===== src/rtl/disp_seq_pkg.sv =====
`default_nettype none
// ============================================================================
// Package : disp_seq_pkg
// Brief   : Shared types, message constants and helpers for display_sequencer.
// Revision: 1.0
// ============================================================================
package disp_seq_pkg;

    localparam int SEL_W = 8;

    localparam logic [SEL_W-1:0] MSG_CNT_A = 8'd0;
    localparam logic [SEL_W-1:0] MSG_CNT_B = 8'd7;

    typedef enum logic [0:0] {
        AUTO   = 1'b0,
        MANUAL = 1'b1
    } state_t;

    // A counter message only counts when it exists in the configured message set.
    function automatic logic is_counter_msg(input logic [SEL_W-1:0] sel, input int num_msg);
        return ((sel == MSG_CNT_A) && (int'(MSG_CNT_A) < num_msg)) ||
               ((sel == MSG_CNT_B) && (int'(MSG_CNT_B) < num_msg));
    endfunction

    function automatic int cnt_width(input int n);
        return (n > 1) ? $clog2(n) : 1;
    endfunction

endpackage
`default_nettype wire


===== src/rtl/display_sequencer_btn_edge.sv =====
`default_nettype none
// ============================================================================
// Module  : btn_edge
// Brief   : Button synchronizer chain followed by a rising-edge event detector.
// Revision: 1.0
// ============================================================================
module btn_edge #(
    parameter int SYNC_STAGES = 2
) (
    input  logic Clock,
    input  logic Reset,
    input  logic btn_async,
    output logic btn_event
);

    logic [SYNC_STAGES-1:0] sync_chain;
    logic                   last_level;

    always_ff @(posedge Clock) begin
        if (Reset) begin
            sync_chain <= '0;
            last_level <= 1'b0;
        end else begin
            sync_chain <= {sync_chain[SYNC_STAGES-2:0], btn_async};
            last_level <= sync_chain[SYNC_STAGES-1];
        end
    end

    // A held button yields exactly one event on its synchronized rising edge.
    assign btn_event = sync_chain[SYNC_STAGES-1] & ~last_level;

endmodule
`default_nettype wire


===== src/rtl/display_sequencer.sv =====
`default_nettype none
// ============================================================================
// Module  : display_sequencer
// Brief   : Message selector for the seven-segment multiplexer: dwell-timed
//           auto cycling or button stepping, plus BCD counter gating.
// Revision: 1.0
// ============================================================================
module display_sequencer
    import disp_seq_pkg::*;
#(
    parameter int NUM_MSG     = 8,
    parameter int TICK_DIV    = 500000,
    parameter int DWELL_TICKS = 200,
    parameter int SYNC_STAGES = 2
) (
    input  logic             Clock,
    input  logic             Reset,
    input  logic             BtnNext,
    input  logic             BtnPrev,
    input  logic             BtnMode,
    output logic [SEL_W-1:0] Selector,
    output logic             CountEnable,
    output logic             CountClear,
    output logic             AutoMode,
    output logic             Tick
);

    localparam int DIV_W   = cnt_width(TICK_DIV);
    localparam int DWELL_W = cnt_width(DWELL_TICKS);

    localparam logic [DIV_W-1:0]   DIV_LAST   = DIV_W'(TICK_DIV - 1);
    localparam logic [DWELL_W-1:0] DWELL_LAST = DWELL_W'(DWELL_TICKS - 1);
    localparam logic [SEL_W-1:0]   SEL_LAST   = SEL_W'(NUM_MSG - 1);

    logic [DIV_W-1:0]   div_cnt;
    logic [DWELL_W-1:0] dwell_cnt;
    logic [DWELL_W-1:0] dwell_nxt;
    logic [SEL_W-1:0]   sel_nxt;
    logic [SEL_W-1:0]   sel_inc;
    logic [SEL_W-1:0]   sel_dec;
    state_t             state;
    state_t             state_nxt;
    logic               next_ev;
    logic               prev_ev;
    logic               mode_ev;

    btn_edge #(.SYNC_STAGES(SYNC_STAGES)) u_btn_next (
        .Clock(Clock), .Reset(Reset), .btn_async(BtnNext), .btn_event(next_ev)
    );
    btn_edge #(.SYNC_STAGES(SYNC_STAGES)) u_btn_prev (
        .Clock(Clock), .Reset(Reset), .btn_async(BtnPrev), .btn_event(prev_ev)
    );
    btn_edge #(.SYNC_STAGES(SYNC_STAGES)) u_btn_mode (
        .Clock(Clock), .Reset(Reset), .btn_async(BtnMode), .btn_event(mode_ev)
    );

    always_ff @(posedge Clock) begin
        if (Reset) begin
            div_cnt <= '0;
            Tick    <= 1'b0;
        end else begin
            Tick    <= (div_cnt == DIV_LAST);
            div_cnt <= (div_cnt == DIV_LAST) ? '0 : div_cnt + 1'b1;
        end
    end

    assign sel_inc = (Selector == SEL_LAST) ? '0 : Selector + 1'b1;
    assign sel_dec = (Selector == '0) ? SEL_LAST : Selector - 1'b1;

    // Priority: mode toggle, then a lone step button, then dwell expiry.
    always_comb begin
        state_nxt = state;
        sel_nxt   = Selector;
        dwell_nxt = dwell_cnt;
        if (mode_ev) begin
            state_nxt = (state == AUTO) ? MANUAL : AUTO;
            dwell_nxt = '0;
        end else if (next_ev ^ prev_ev) begin
            sel_nxt   = next_ev ? sel_inc : sel_dec;
            dwell_nxt = '0;
        end else if ((state == AUTO) && Tick) begin
            if (dwell_cnt == DWELL_LAST) begin
                sel_nxt   = sel_inc;
                dwell_nxt = '0;
            end else begin
                dwell_nxt = dwell_cnt + 1'b1;
            end
        end
    end

    always_ff @(posedge Clock) begin
        if (Reset) begin
            state       <= AUTO;
            Selector    <= '0;
            dwell_cnt   <= '0;
            CountEnable <= 1'b0;
            CountClear  <= 1'b0;
        end else begin
            state       <= state_nxt;
            Selector    <= sel_nxt;
            dwell_cnt   <= dwell_nxt;
            CountEnable <= is_counter_msg(sel_nxt, NUM_MSG);
            // Clear on any change into a counter message, including 7 -> 0.
            CountClear  <= is_counter_msg(sel_nxt, NUM_MSG) && (sel_nxt != Selector);
        end
    end

    assign AutoMode = (state == AUTO);

endmodule
`default_nettype wire


===== config.mk =====
export PLATFORM = asap7
export DESIGN_NAME = display_sequencer
export DESIGN_NICKNAME = d
export VERILOG_FILES = /design/src/rtl/disp_seq_pkg.sv /design/src/rtl/display_sequencer_btn_edge.sv /design/src/rtl/display_sequencer.sv
export SDC_FILE = /design/constraint.sdc
export NUM_CORES = 1
export LEC_CHECK = 0
export ABC_AREA = 1
export BUFFER_PORTS_ARGS = -buffer_cell BUFx3_ASAP7_75t_R
export CAP_MARGIN = 20
export CORE_MARGIN = 2
export CORE_UTILIZATION = 34
export CORNER = TC
export DETAILED_ROUTE_END_ITERATION = 10
export GPL_TIMING_DRIVEN = 0
export PLACE_DENSITY = 0.57
export SLEW_MARGIN = 30
export SYNTH_ARGS = -nofsm -noshare
export SYNTH_HDL_FRONTEND = slang
export SYNTH_SLANG_ARGS = --single-unit

===== constraint.sdc =====
# times in ps, capacitances in fF
create_clock -name Clock -period 690 [get_ports Clock]
set_input_delay 34.5 -clock Clock [delete_from_list [all_inputs] [get_ports Clock]]
set_output_delay 34.5 -clock Clock [all_outputs]
set_load 1 [all_outputs]

==> results.md, run 1 <==
- Worst Path Max Fanout: 6
- Vias/cell: 5.706
- Initial core utilization: 35.32%
- P&R area growth vs syn: 11.69%
- Post-synthesis xor/xnor area fraction: 3.435%
- Largest family of logic cells by synthesized area: simple AND/OR/NAND/NOR gates
- Adder-cell share of the synthesized area: 0%
- Final Max Tran Viols: 0
- Hold Crit Depth: 3
- WL/cell: 1.460 µm
- Layout cell share with drive strength beyond 1: 27.42%
- # DRC: 0
- Final Net Count: 376
- Fin crit share: 46.88%
- Post-route ant nets: 0
- Clk Latency, worst-skew pair: 61 ps
- # rows: 40
- Fin Setup TNS: 0 ps
- Fin Clk Skew: 5.643 ps
- Placed cell area: 45.66 µm²
- Peak Freq: 3092 MHz
- Power, Total: 0.1655 mW
- Worst slew margin: 74.95%
- Sequential area share after synthesis: 33.31%
- Layout Utilization: 39.45%
- Clock buffer depth: 2
- Min-delay worst type: primary input to flop
- H-tree depth: 2
- Die Height: 15.12 µm
- GPL Wtd Cong: 0.5284
- CP Capture Type: flop
- Fraction of the mapped netlist area in simple logic gates: 40.01%
- Avg Cell Area, Syn: 0.1218 µm²
- Static Leak: 40.81 nW
- Die Width: 15.12 µm
- Crit path launch type: flop
- Ports: 17
- Post-synthesis compound-gate area fraction: 14.57%
- TritonCTS clock tree: built
- Status: finished clean
- CTS Root Cell: BUFx4
- Hold_sp: BtnNext
- Pwr per Cell Area: 3526 nW/µm²
- Drt first pass iters: 2
- DIE AREA: 228.5 µm²
- #FFs+latches synth: 48
- Critical path arrival: 371 ps
- Synthesized area: 42.02 µm²
- Total grt overflow: 0
- Vias in the first global route: 2504
- Finish-stage setup viols: 0
- Port bufs: 15
- HPWL Detailed: 528.9 µm
- CORE AREA: 119.0 µm²
- Pin count of the biggest net entering global routing: 17
- Clock Pin Slew Worst Setup and Hold Paths: 32 ps
- CTS Buf Count: 5
- Min Clock Period, post-route: 323.4 ps
- Worst hold path endpoint: u_btn_next.sync_chain[0]
- Via count: 2579
- Flop2flop setup slack: 367 ps
- Post-CTS Resized: 0
- Reg2reg end: CountClear
- Final Hold Fails: 0
- All-Layer GR Usage: 3.762%
- Fillers: 580
- Reg-to-Reg Start: u_btn_next.sync_chain[1]
- # diodes: 0
- Netlist cell types: 30
- Worst-Margin Slew: 80.15 ps
- DRT iter0 DRCs: 52
- Max-cap violations: 0
- Cell count of the worst reg-to-reg path: 10
- Peak supply drop: 1.481 mV
- Net count after synthesis: 350
- Synthesized instance count: 345
- Final instance area: 46.93 µm²
- Final wirelength: 660 µm
- Synth warn: 1
- CP Data Required Time: 738 ps
- Crit Path Category: flop to flop
- Global-route wire length before repair: 1136 µm
- # clock sinks: 48
- RSZ-0062 raised after global routing: false
metrics by stage:
| step | std cells | hold slack, ps | setup WS [ps] |
|---|---|---|---|
| CTS | 452 | 2.986 | 368.1 |
| detailed placement | 440 | 49.31 | 369.7 |
| global route | 452 | 2.694 | 355.1 |
| finish | 452 | 3.410 | 366.6 |
| global placement | 440 | 48.88 | 369.9 |
| floorplan | 345 | 41.56 | 391.9 |
cell usage after synthesis:
master	count	area (µm²)
OR4x1	2	0.2041
AND5x1	1	0.1166
BUFx3	3	0.2624
AND2x2	12	1.050
INVx1	49	2.143
NOR3x1	4	0.6415
OR3x1	3	0.2624
NOR2x1	42	3.674
AO21x1	10	0.8748
XOR2x2	9	1.443
NAND3x1	3	0.4811
NAND2x2	11	1.604
INVx3	2	0.1458
NAND2x1	42	3.674
OR2x2	1	0.08748
OAI21x1	21	2.449
BUFx5	1	0.1166
OA211x2	2	0.2333
AND4x1	4	0.4082
AND3x1	23	2.012
DFFHQNx1	48	14.00
OA21x2	4	0.4082
BUFx6f	1	0.1458
AOI21x1	17	1.983
INVx2	8	0.4666
NOR2x2	13	1.895
BUFx2	5	0.3645
NAND3x2	2	0.5832
OR4x2	1	0.1166
AOI211x1	1	0.1750
kinds of logic after synthesis:
logic type,Yosys count
buffers and inverters,69
AOI/OAI and AO/OA,55
and+or+nand+nor,164
xor gates and xnor gates,9
DFF,48
cell type report:
class                   instances  area [µm²]  area share [%]
multi-input cells             228       24.38           51.94
flip-flops and latches         48       14.00           29.82
inverters                      59       2.756           5.871
well taps                      80       2.333           4.970
repair buffers                 19       1.604           3.417
plain buffers                  10      0.8894           1.895
clock buffers                   5      0.5103           1.087
clock inverters                 3      0.4666          0.9941
report_power, final:
group          switching [mW]  internal (mW)
logic                  0.0221         0.0125
clock network          0.0294         0.0155
registers             0.00141         0.0845
total                  0.0529          0.113
repair_timing:
item / in CTS / in global routing
endpoints found under the hold margin: 5 / 0
setup buffers: 0 / 0
hold buffers: 4 / 0
state kept, by name, summed over array words and instances (netlist names), 2 cells and up:
signal and cells:
u_btn_next.sync_chain 2, Selector 8, u_btn_prev.sync_chain 2, u_btn_mode.sync_chain 2
div_cnt 19, dwell_cnt 8
layer usage:
layer	vias up	wire length [µm]	track usage, %
M7	-	0	0
M6	0	0	0
M5	0	15	0.9826
M4	16	31	1.304
M3	65	318	7.376
M2	1373	295	8.579
M1	1125	-	-
critical path: stages, from the launching register on:
cell	delay, ps
DFFHQNx1	76
NOR2x2	25
XOR2x2	52
OAI21x1	35
NAND2x2	31
NAND2x1	17
OAI21x1	11
NAND2x1	15
NAND2x2	18
NAND3x2	15
NOR2x2	10
layout by cell type (no fill, tap or decap), drive strengths merged, types with 5 or more instances in the layout:
cell type	count
OAI21	21
BUF	34
NAND3	5
NAND2	53
AND3	23
DFFHQN	48
AO21	10
XOR2	9
INV	61
AOI21	17
NOR2	55
AND2	12
how the worst max path moves through the flow:
stage | startpoint | end | slack, ps
floorplan | u_btn_next.sync_chain[1] | CountClear | 392
global placement | u_btn_next.sync_chain[1] | CountClear | 370
detailed placement | u_btn_next.sync_chain[1] | CountClear | 370
CTS | u_btn_next.sync_chain[1] | CountClear | 368
global route | u_btn_next.sync_chain[1] | CountClear | 355
finish | u_btn_next.sync_chain[1] | CountClear | 367
No activity file was read; power rests on OpenSTA's default activity.
==> run 2, diff against run 1 <==
PLACE_DENSITY = 0.58   (was 0.57)
clock period = 260 ps   (was 690 ps; I/O delays follow)
==> results.md, run 2 (synthesis results as in run 1) <==
- Status: complete, but fails checks
- Failing checks: setup timing
- Total length of routed M4 wires: 26 µm (-16%)
- Placed Instances: 440 (unchanged)
- Final wirelength: 722 µm (+9.4%)
- Fillers: 640 (+10%)
- TritonCTS clock tree: built
- Reg2reg end: CountClear
- Worst path cell trace: INVx3 > NAND2x2 > XOR2x2 > AOI21x1 > BUFx6f > NOR2x2 > NOR2x1 > AOI21x1 > NAND2x2 > NOR2x2 > NAND3x2 > NOR2x2
- Ports: 17 (unchanged)
- Clock buffer depth: 2 (unchanged)
- Fin crit share: 117.1% (+70 points)
- CP max stage cell: DFFHQNx1
- H-tree depth: 2 (unchanged)
- Worst hold path endpoint: Selector[0]
- DIE AREA: 228.5 µm² (unchanged)
- Hold Crit Depth: 4 (+1)
- Peak supply drop: 3.331 mV (+120%)
- Max-cap violations: 0 (unchanged)
- Final instance area: 51.79 µm² (+10%)
- Port bufs: 15 (unchanged)
- Peak Freq: 3284 MHz (+6.2%)
- Fin Clk Skew: 4.056 ps (-1.588 ps)
- All-Layer GR Usage: 3.915% (+0.15 points)
- Layout Cells excl Fill: 500 (+11%)
- # clock sinks: 48 (unchanged)
- Reg-to-Reg Start: u_btn_next.sync_chain[1]
- M3 WL: 371 µm (+17%)
- Vias/cell: 5.580 (-2.2%)
- CP Data Required Time: 308 ps (-429 ps)
- Final Hold Fails: 0 (unchanged)
- Clk Latency, worst-skew pair: 60 ps (about the same)
- Total grt overflow: 0 (unchanged)
- HPWL Detailed: 531.9 µm (+0.57%)
- Worst-Margin Slew: 77.91 ps (-2.249 ps)
- Placed cell area: 45.81 µm² (+0.32%)
- Crit Path Category: flop to flop
- # rows: 40 (unchanged)
- Worst Path Max Fanout: 4 (-2)
- Biggest regs: div_cnt x19, Selector x8, dwell_cnt x8
- CORE AREA: 119.0 µm² (unchanged)
- Die Width: 15.12 µm (unchanged)
- Cell count of the worst reg-to-reg path: 12 (+2)
- Drt first pass iters: 2 (unchanged)
- CTS Buf Count: 5 (unchanged)
- Layout cell share with drive strength beyond 1: 37.86% (+10 points)
- CP Launch Point: u_btn_next.sync_chain[1]
- Critical path arrival: 353 ps (-18 ps)
- Post-route ant nets: 0 (unchanged)
- Pwr per Cell Area: 8835 nW/µm² (+150%)
- P&R area growth vs syn: 23.25%
- Vias in the first global route: 2684 (+7.2%)
- Commonest non-fill, non-tap cell in the layout: BUFx3
- Flop2flop setup slack: -45 ps (-411 ps)
- Global-route wire length before repair: 1189 µm (+4.7%)
- Pin count of the biggest net entering global routing: 17 (unchanged)
- Die Height: 15.12 µm (unchanged)
- # diodes: 0 (unchanged)
- Worst slew margin: 75.65% (+0.70 points)
- Hold_sp: Reset
- DRT iter0 DRCs: 28 (-46%)
- Clock Pin Slew Worst Setup and Hold Paths: 30 ps (about the same)
- CTS Root Cell: BUFx4
- RSZ-0062 raised after global routing: true
- Max incr delay on CP: 74 ps (-3 ps)
- Top cell by count, worst path: NOR2x2
- WL M2: 311 µm (+5.4%)
- Initial core utilization: 35.32% (unchanged)
- Min-delay worst type: primary input to flop
- # DRC: 0 (unchanged)
- Via count: 2790 (+8.2%)
- Most used cells in the layout excluding fill and tap cells: BUFx3 (53), DFFHQNx1 (47), INVx1 (45)
- Crit path launch type: flop
- Final Net Count: 424 (+13%)
- Max reg flops: 19 (unchanged)
- Finish-stage setup viols: 21 (+21)
- Top reg by flops: div_cnt
- Min Clock Period, post-route: 304.5 ps (-18.94 ps)
- WL/cell: 1.444 µm (-1.1%)
- GPL Wtd Cong: 0.5147 (-2.6%)
- CP Capture Type: flop
- Static Leak: 49.80 nW (+22%)
- Crit path setup slack, layout: -44.50 ps (-411.1 ps)
- Final Max Tran Viols: 0 (unchanged)
==> run 2: routing by layer <==
metal	GRT usage, %	vias up	share of wire (%)
M7	0	-	0
M6	0	0	0
M5	0.8598	0	1.8
M4	1.201	16	3.6
M3	7.949	52	51
M2	8.888	1501	43
M1	-	1221	-
==> run 2: cell type report <==
| cell class | instances | area (µm²) | share of cell area (%) |
|---|---|---|---|
| sequential | 48 | 14.01 | 27.06 |
| buffer | 10 | 1.021 | 1.971 |
| clock inverter | 3 | 0.4666 | 0.9009 |
| timing repair buffer | 67 | 5.992 | 11.57 |
| inverter | 59 | 2.829 | 5.462 |
| multi-input combinational | 228 | 24.63 | 47.55 |
| clock buffer | 5 | 0.5103 | 0.9854 |
| tap | 80 | 2.333 | 4.505 |
==> run 2: repair_timing <==
action | CTS | global route
hold buffers | 8 | 3
setup buffers | 32 | 9
gates resized for setup | 8 | 5
pin swaps | 23 | 12
hold endpoints to repair | 7 | 3
setup endpoints to repair | 30 | 32
gates cloned | 0 | 1
==> run 2: critical path: cells and delay by family, from the launching register on <==
| family | cells | cell delay (ps) |
|---|---|---|
| and+or+nand+nor | 7 | 98 |
| buffers and inverters | 2 | 39 |
| DFF | 1 | 74 |
| AOI/OAI and AO/OA | 2 | 41 |
| xor gates and xnor gates | 1 | 38 |
==> run 2: how the worst max path moves through the flow <==
stage / endpoint / depth (start not counted)
final: CountClear / 12
after global routing: CountClear / 12
after CTS: CountClear / 10
after detailed placement: CountClear / 10
after global placement: CountClear / 10
after floorplan: CountClear / 11
==> run 2: where the power goes <==
group          total [mW]  switching, mW  leakage (nW)  internal, mW
Sequential          0.227        0.00287          10.7         0.224
Clock               0.121         0.0793         0.892        0.0413
Combinational       0.110         0.0635          38.3        0.0461
==> run 2: through the flow <==
| step | setup WS, ps | util, % | TNS, ps | total power [mW] | hold slack, ps |
|---|---|---|---|---|---|
| 6_report | -44.50 | 43.53 | -279.0 | 0.4575 | 5.287 |
| 5_1_grt | -57.91 | 43.53 | -588.2 | 0.4715 | 4.646 |
| 4_1_cts | -42.32 | 42.48 | -285.9 | 0.4558 | 1.106 |
| 3_5_place_dp | -61.24 | 38.50 | -536.6 | 0.3295 | 35.69 |
| 3_3_place_gp | -60.72 | 38.50 | -528.6 | 0.3289 | 35.91 |
| 2_1_floorplan | -37.53 | - | -212.2 | 0.3156 | 20.06 |
==> run 3, diff against run 2 <==
clock period = 245 ps   (was 260 ps; I/O delays follow)
==> results.md, run 3 (synthesis results as in run 1) <==
- Status: complete, but fails checks
- Failing checks: setup timing
- CP Data Required Time: 302 ps (-6 ps)
- Commonest non-fill, non-tap cell in the layout: BUFx3
- Final instance area: 53.01 µm² (+2.4%)
- Hold Crit Depth: 4 (unchanged)
- Initial core utilization: 35.32% (unchanged)
- # clock sinks: 48 (unchanged)
- Biggest regs: div_cnt x19, Selector x8, dwell_cnt x8
- Global-route wire length before repair: 1206 µm (+1.4%)
- Crit path setup slack, layout: -57.52 ps (-13.01 ps)
- Static Leak: 52.38 nW (+5.2%)
- Peak Freq: 3306 MHz (+0.66%)
- Final Max Tran Viols: 0 (unchanged)
- Crit path launch type: flop
- All-Layer GR Usage: 3.883% (-0.032 points)
- Critical path arrival: 360 ps (+7 ps)
- Final wirelength: 728 µm (+0.83%)
- Power, Total: 0.4895 mW (+7.0%)
- Fin Clk Skew: 3.923 ps (-0.1323 ps)
- Post-route ant nets: 0 (unchanged)
- Worst slew margin: 75.71% (about the same)
- H-tree depth: 2 (unchanged)
- Min Clock Period, post-route: 302.5 ps (-1.986 ps)
- Cell count of the worst reg-to-reg path: 12 (unchanged)
- Drt first pass iters: 2 (unchanged)
- HPWL Detailed: 536.5 µm (+0.86%)
- TritonCTS clock tree: built
- P&R area growth vs syn: 26.16%
- # rows: 40 (unchanged)
- Switch share: 31.82% (about the same)
- CORE AREA: 119.0 µm² (unchanged)
- Die Width: 15.12 µm (unchanged)
- Max-cap violations: 0 (unchanged)
- Port bufs: 15 (unchanged)
- Ports: 17 (unchanged)
- P_int: 0.3337 mW (+7.0%)
- Worst path cell trace: INVx3 > NAND2x2 > XOR2x2 > AOI21x1 > BUFx3 > OAI21x1 > NAND2x1 > NOR2x1 > NAND2x1 > NAND2x2 > NAND3x2 > NOR2x2
- Switching power: 0.1558 mW (+6.9%)
- Clock Pin Slew Worst Setup and Hold Paths: 30 ps (about the same)
- GPL Wtd Cong: 0.5166 (+0.37%)
- Die Height: 15.12 µm (unchanged)
- Finish-stage setup viols: 36 (+71%)
- Worst hold path endpoint: Selector[1]
- Crit Path Category: flop to flop
- Worst-Margin Slew: 77.73 ps (-0.1726 ps)
- Total grt overflow: 0 (unchanged)
- Min-delay worst type: primary input to flop
- Reg power frac: 49.3% (-0.4 points)
- Pin count of the biggest net entering global routing: 17 (unchanged)
- Clock buffer depth: 2 (unchanged)
- DRT iter0 DRCs: 52 (+86%)
- Layout Utilization: 44.56% (+1.0 points)
- Top reg by flops: div_cnt
- Fin crit share: 123.5% (+6.4 points)
- CP max stage cell: DFFHQNx1
- Pwr per Cell Area: 9234 nW/µm² (+4.5%)
- Reg2reg end: CountClear
- DIE AREA: 228.5 µm² (unchanged)
- Via count: 2825 (+1.3%)
- Clock share of power: 26.2% (-0.2 points)
- CP Capture Type: flop
- Vias in the first global route: 2715 (+1.2%)
- GR Util M3: 7.949% (unchanged)
- Final Net Count: 433 (+2.1%)
- Worst Path Max Fanout: 3 (-1)
- M2 usage: 9.035% (+0.15 points)
- Most used cells in the layout excluding fill and tap cells: BUFx3 (58), DFFHQNx1 (47), INVx1 (45)
- Fin Setup TNS: -642.5 ps (-363.5 ps)
- Placed cell area: 45.84 µm² (about the same)
- Reg-to-Reg Start: u_btn_next.sync_chain[1]
- Vias/cell: 5.550 (-0.54%)
- Flop2flop setup slack: -58 ps (-13 ps)
- WL/cell: 1.430 µm (-0.95%)
- Layout cell share with drive strength beyond 1: 39.39% (+1.5 points)
- Hold_sp: Reset
- Comb pwr share: 24.5% (+0.5 points)
- Pre-CTS WS: -78.72 ps (-17.48 ps)
- Grt M4 use: 1.030% (-0.17 points)
- Max incr delay on CP: 74 ps (about the same)
- # diodes: 0 (unchanged)
- Peak supply drop: 3.414 mV (+2.5%)
- RSZ-0062 raised after global routing: true
- Clk Latency, worst-skew pair: 59 ps (about the same)
- CTS Root Cell: BUFx4
- CTS Buf Count: 5 (unchanged)
- # DRC: 0 (unchanged)
- Final Hold Fails: 0 (unchanged)
- Grt peak-use layer: M2
- Max reg flops: 19 (unchanged)
-- run 3: cell count changes in the layout (fill, tap and decap cells not counted), moves of 2 or more --
| cell | delta |
|---|---|
| AND2x4 | +2 |
| AND2x2 | -2 |
| BUFx3 | +5 |
| BUFx6f | +3 |
-- run 3: stage by stage --
stage,std cells,hold WS [ps]
floorplan,345,19.31
global placement,440,35.14
detailed placement,440,35.01
CTS,492,0.3668
global route,509,3.678
finish,509,3.683
-- run 3: per-layer routing --
metal / wire (µm) / share of wire (%)
M2: 320 / 44
M3: 375 / 52
M4: 23 / 3.2
M5: 8 / 1.1
M6: 0 / 0
M7: 0 / 0
-- run 3: critical path: cells and delay by family (launching register included) --
kind | cells | cell delay, ps
flops | 1 | 74
xor+xnor | 1 | 33
compound gates | 2 | 36
buf+inv | 2 | 40
simple gates | 7 | 115
-- run 3: repair_timing --
item / in CTS / in global routing
pin swaps: 32 / 24
setup endpoints to repair: 31 / 36
setup buffers: 36 / 14
endpoints found under the hold margin: 7 / 3
gates resized for setup: 6 / 12
hold buffers: 8 / 3
cloned: 0 / 1
-- run 3: power groups by stage --
| stage | Sequential (mW) | Combinational (mW) | Clock [mW] |
|---|---|---|---|
| 6_report | 0.241 | 0.120 | 0.128 |
| 5_1_grt | 0.241 | 0.127 | 0.139 |
| 4_1_cts | 0.241 | 0.113 | 0.131 |
| 3_5_place_dp | 0.252 | 0.0976 | 0 |
| 3_3_place_gp | 0.252 | 0.0970 | 0 |
| 2_1_floorplan | 0.252 | 0.0831 | 0 |
-- run 3: worst max path at each step --
| stage | start | endpoint | depth (start not counted) |
|---|---|---|---|
| detailed placement | state | CountClear | 11 |
| global placement | u_btn_next.sync_chain[1] | CountClear | 10 |
| CTS | u_btn_next.sync_chain[1] | CountClear | 10 |
| global route | u_btn_next.last_level | CountClear | 11 |
| floorplan | state | CountClear | 11 |
| finish | u_btn_next.sync_chain[1] | CountClear | 12 |
-- run 3: cell type report --
| class | instances | area, µm² |
|---|---|---|
| plain buffers | 10 | 0.9914 |
| clock buffers | 5 | 0.5103 |
| clock inverters | 3 | 0.4666 |
| fillers | 602 | 65.96 |
| inverters | 59 | 2.829 |
| multi-input cells | 228 | 24.86 |
| flip-flops and latches | 48 | 14.01 |
| well taps | 80 | 2.333 |
| repair buffers | 76 | 7.013 |
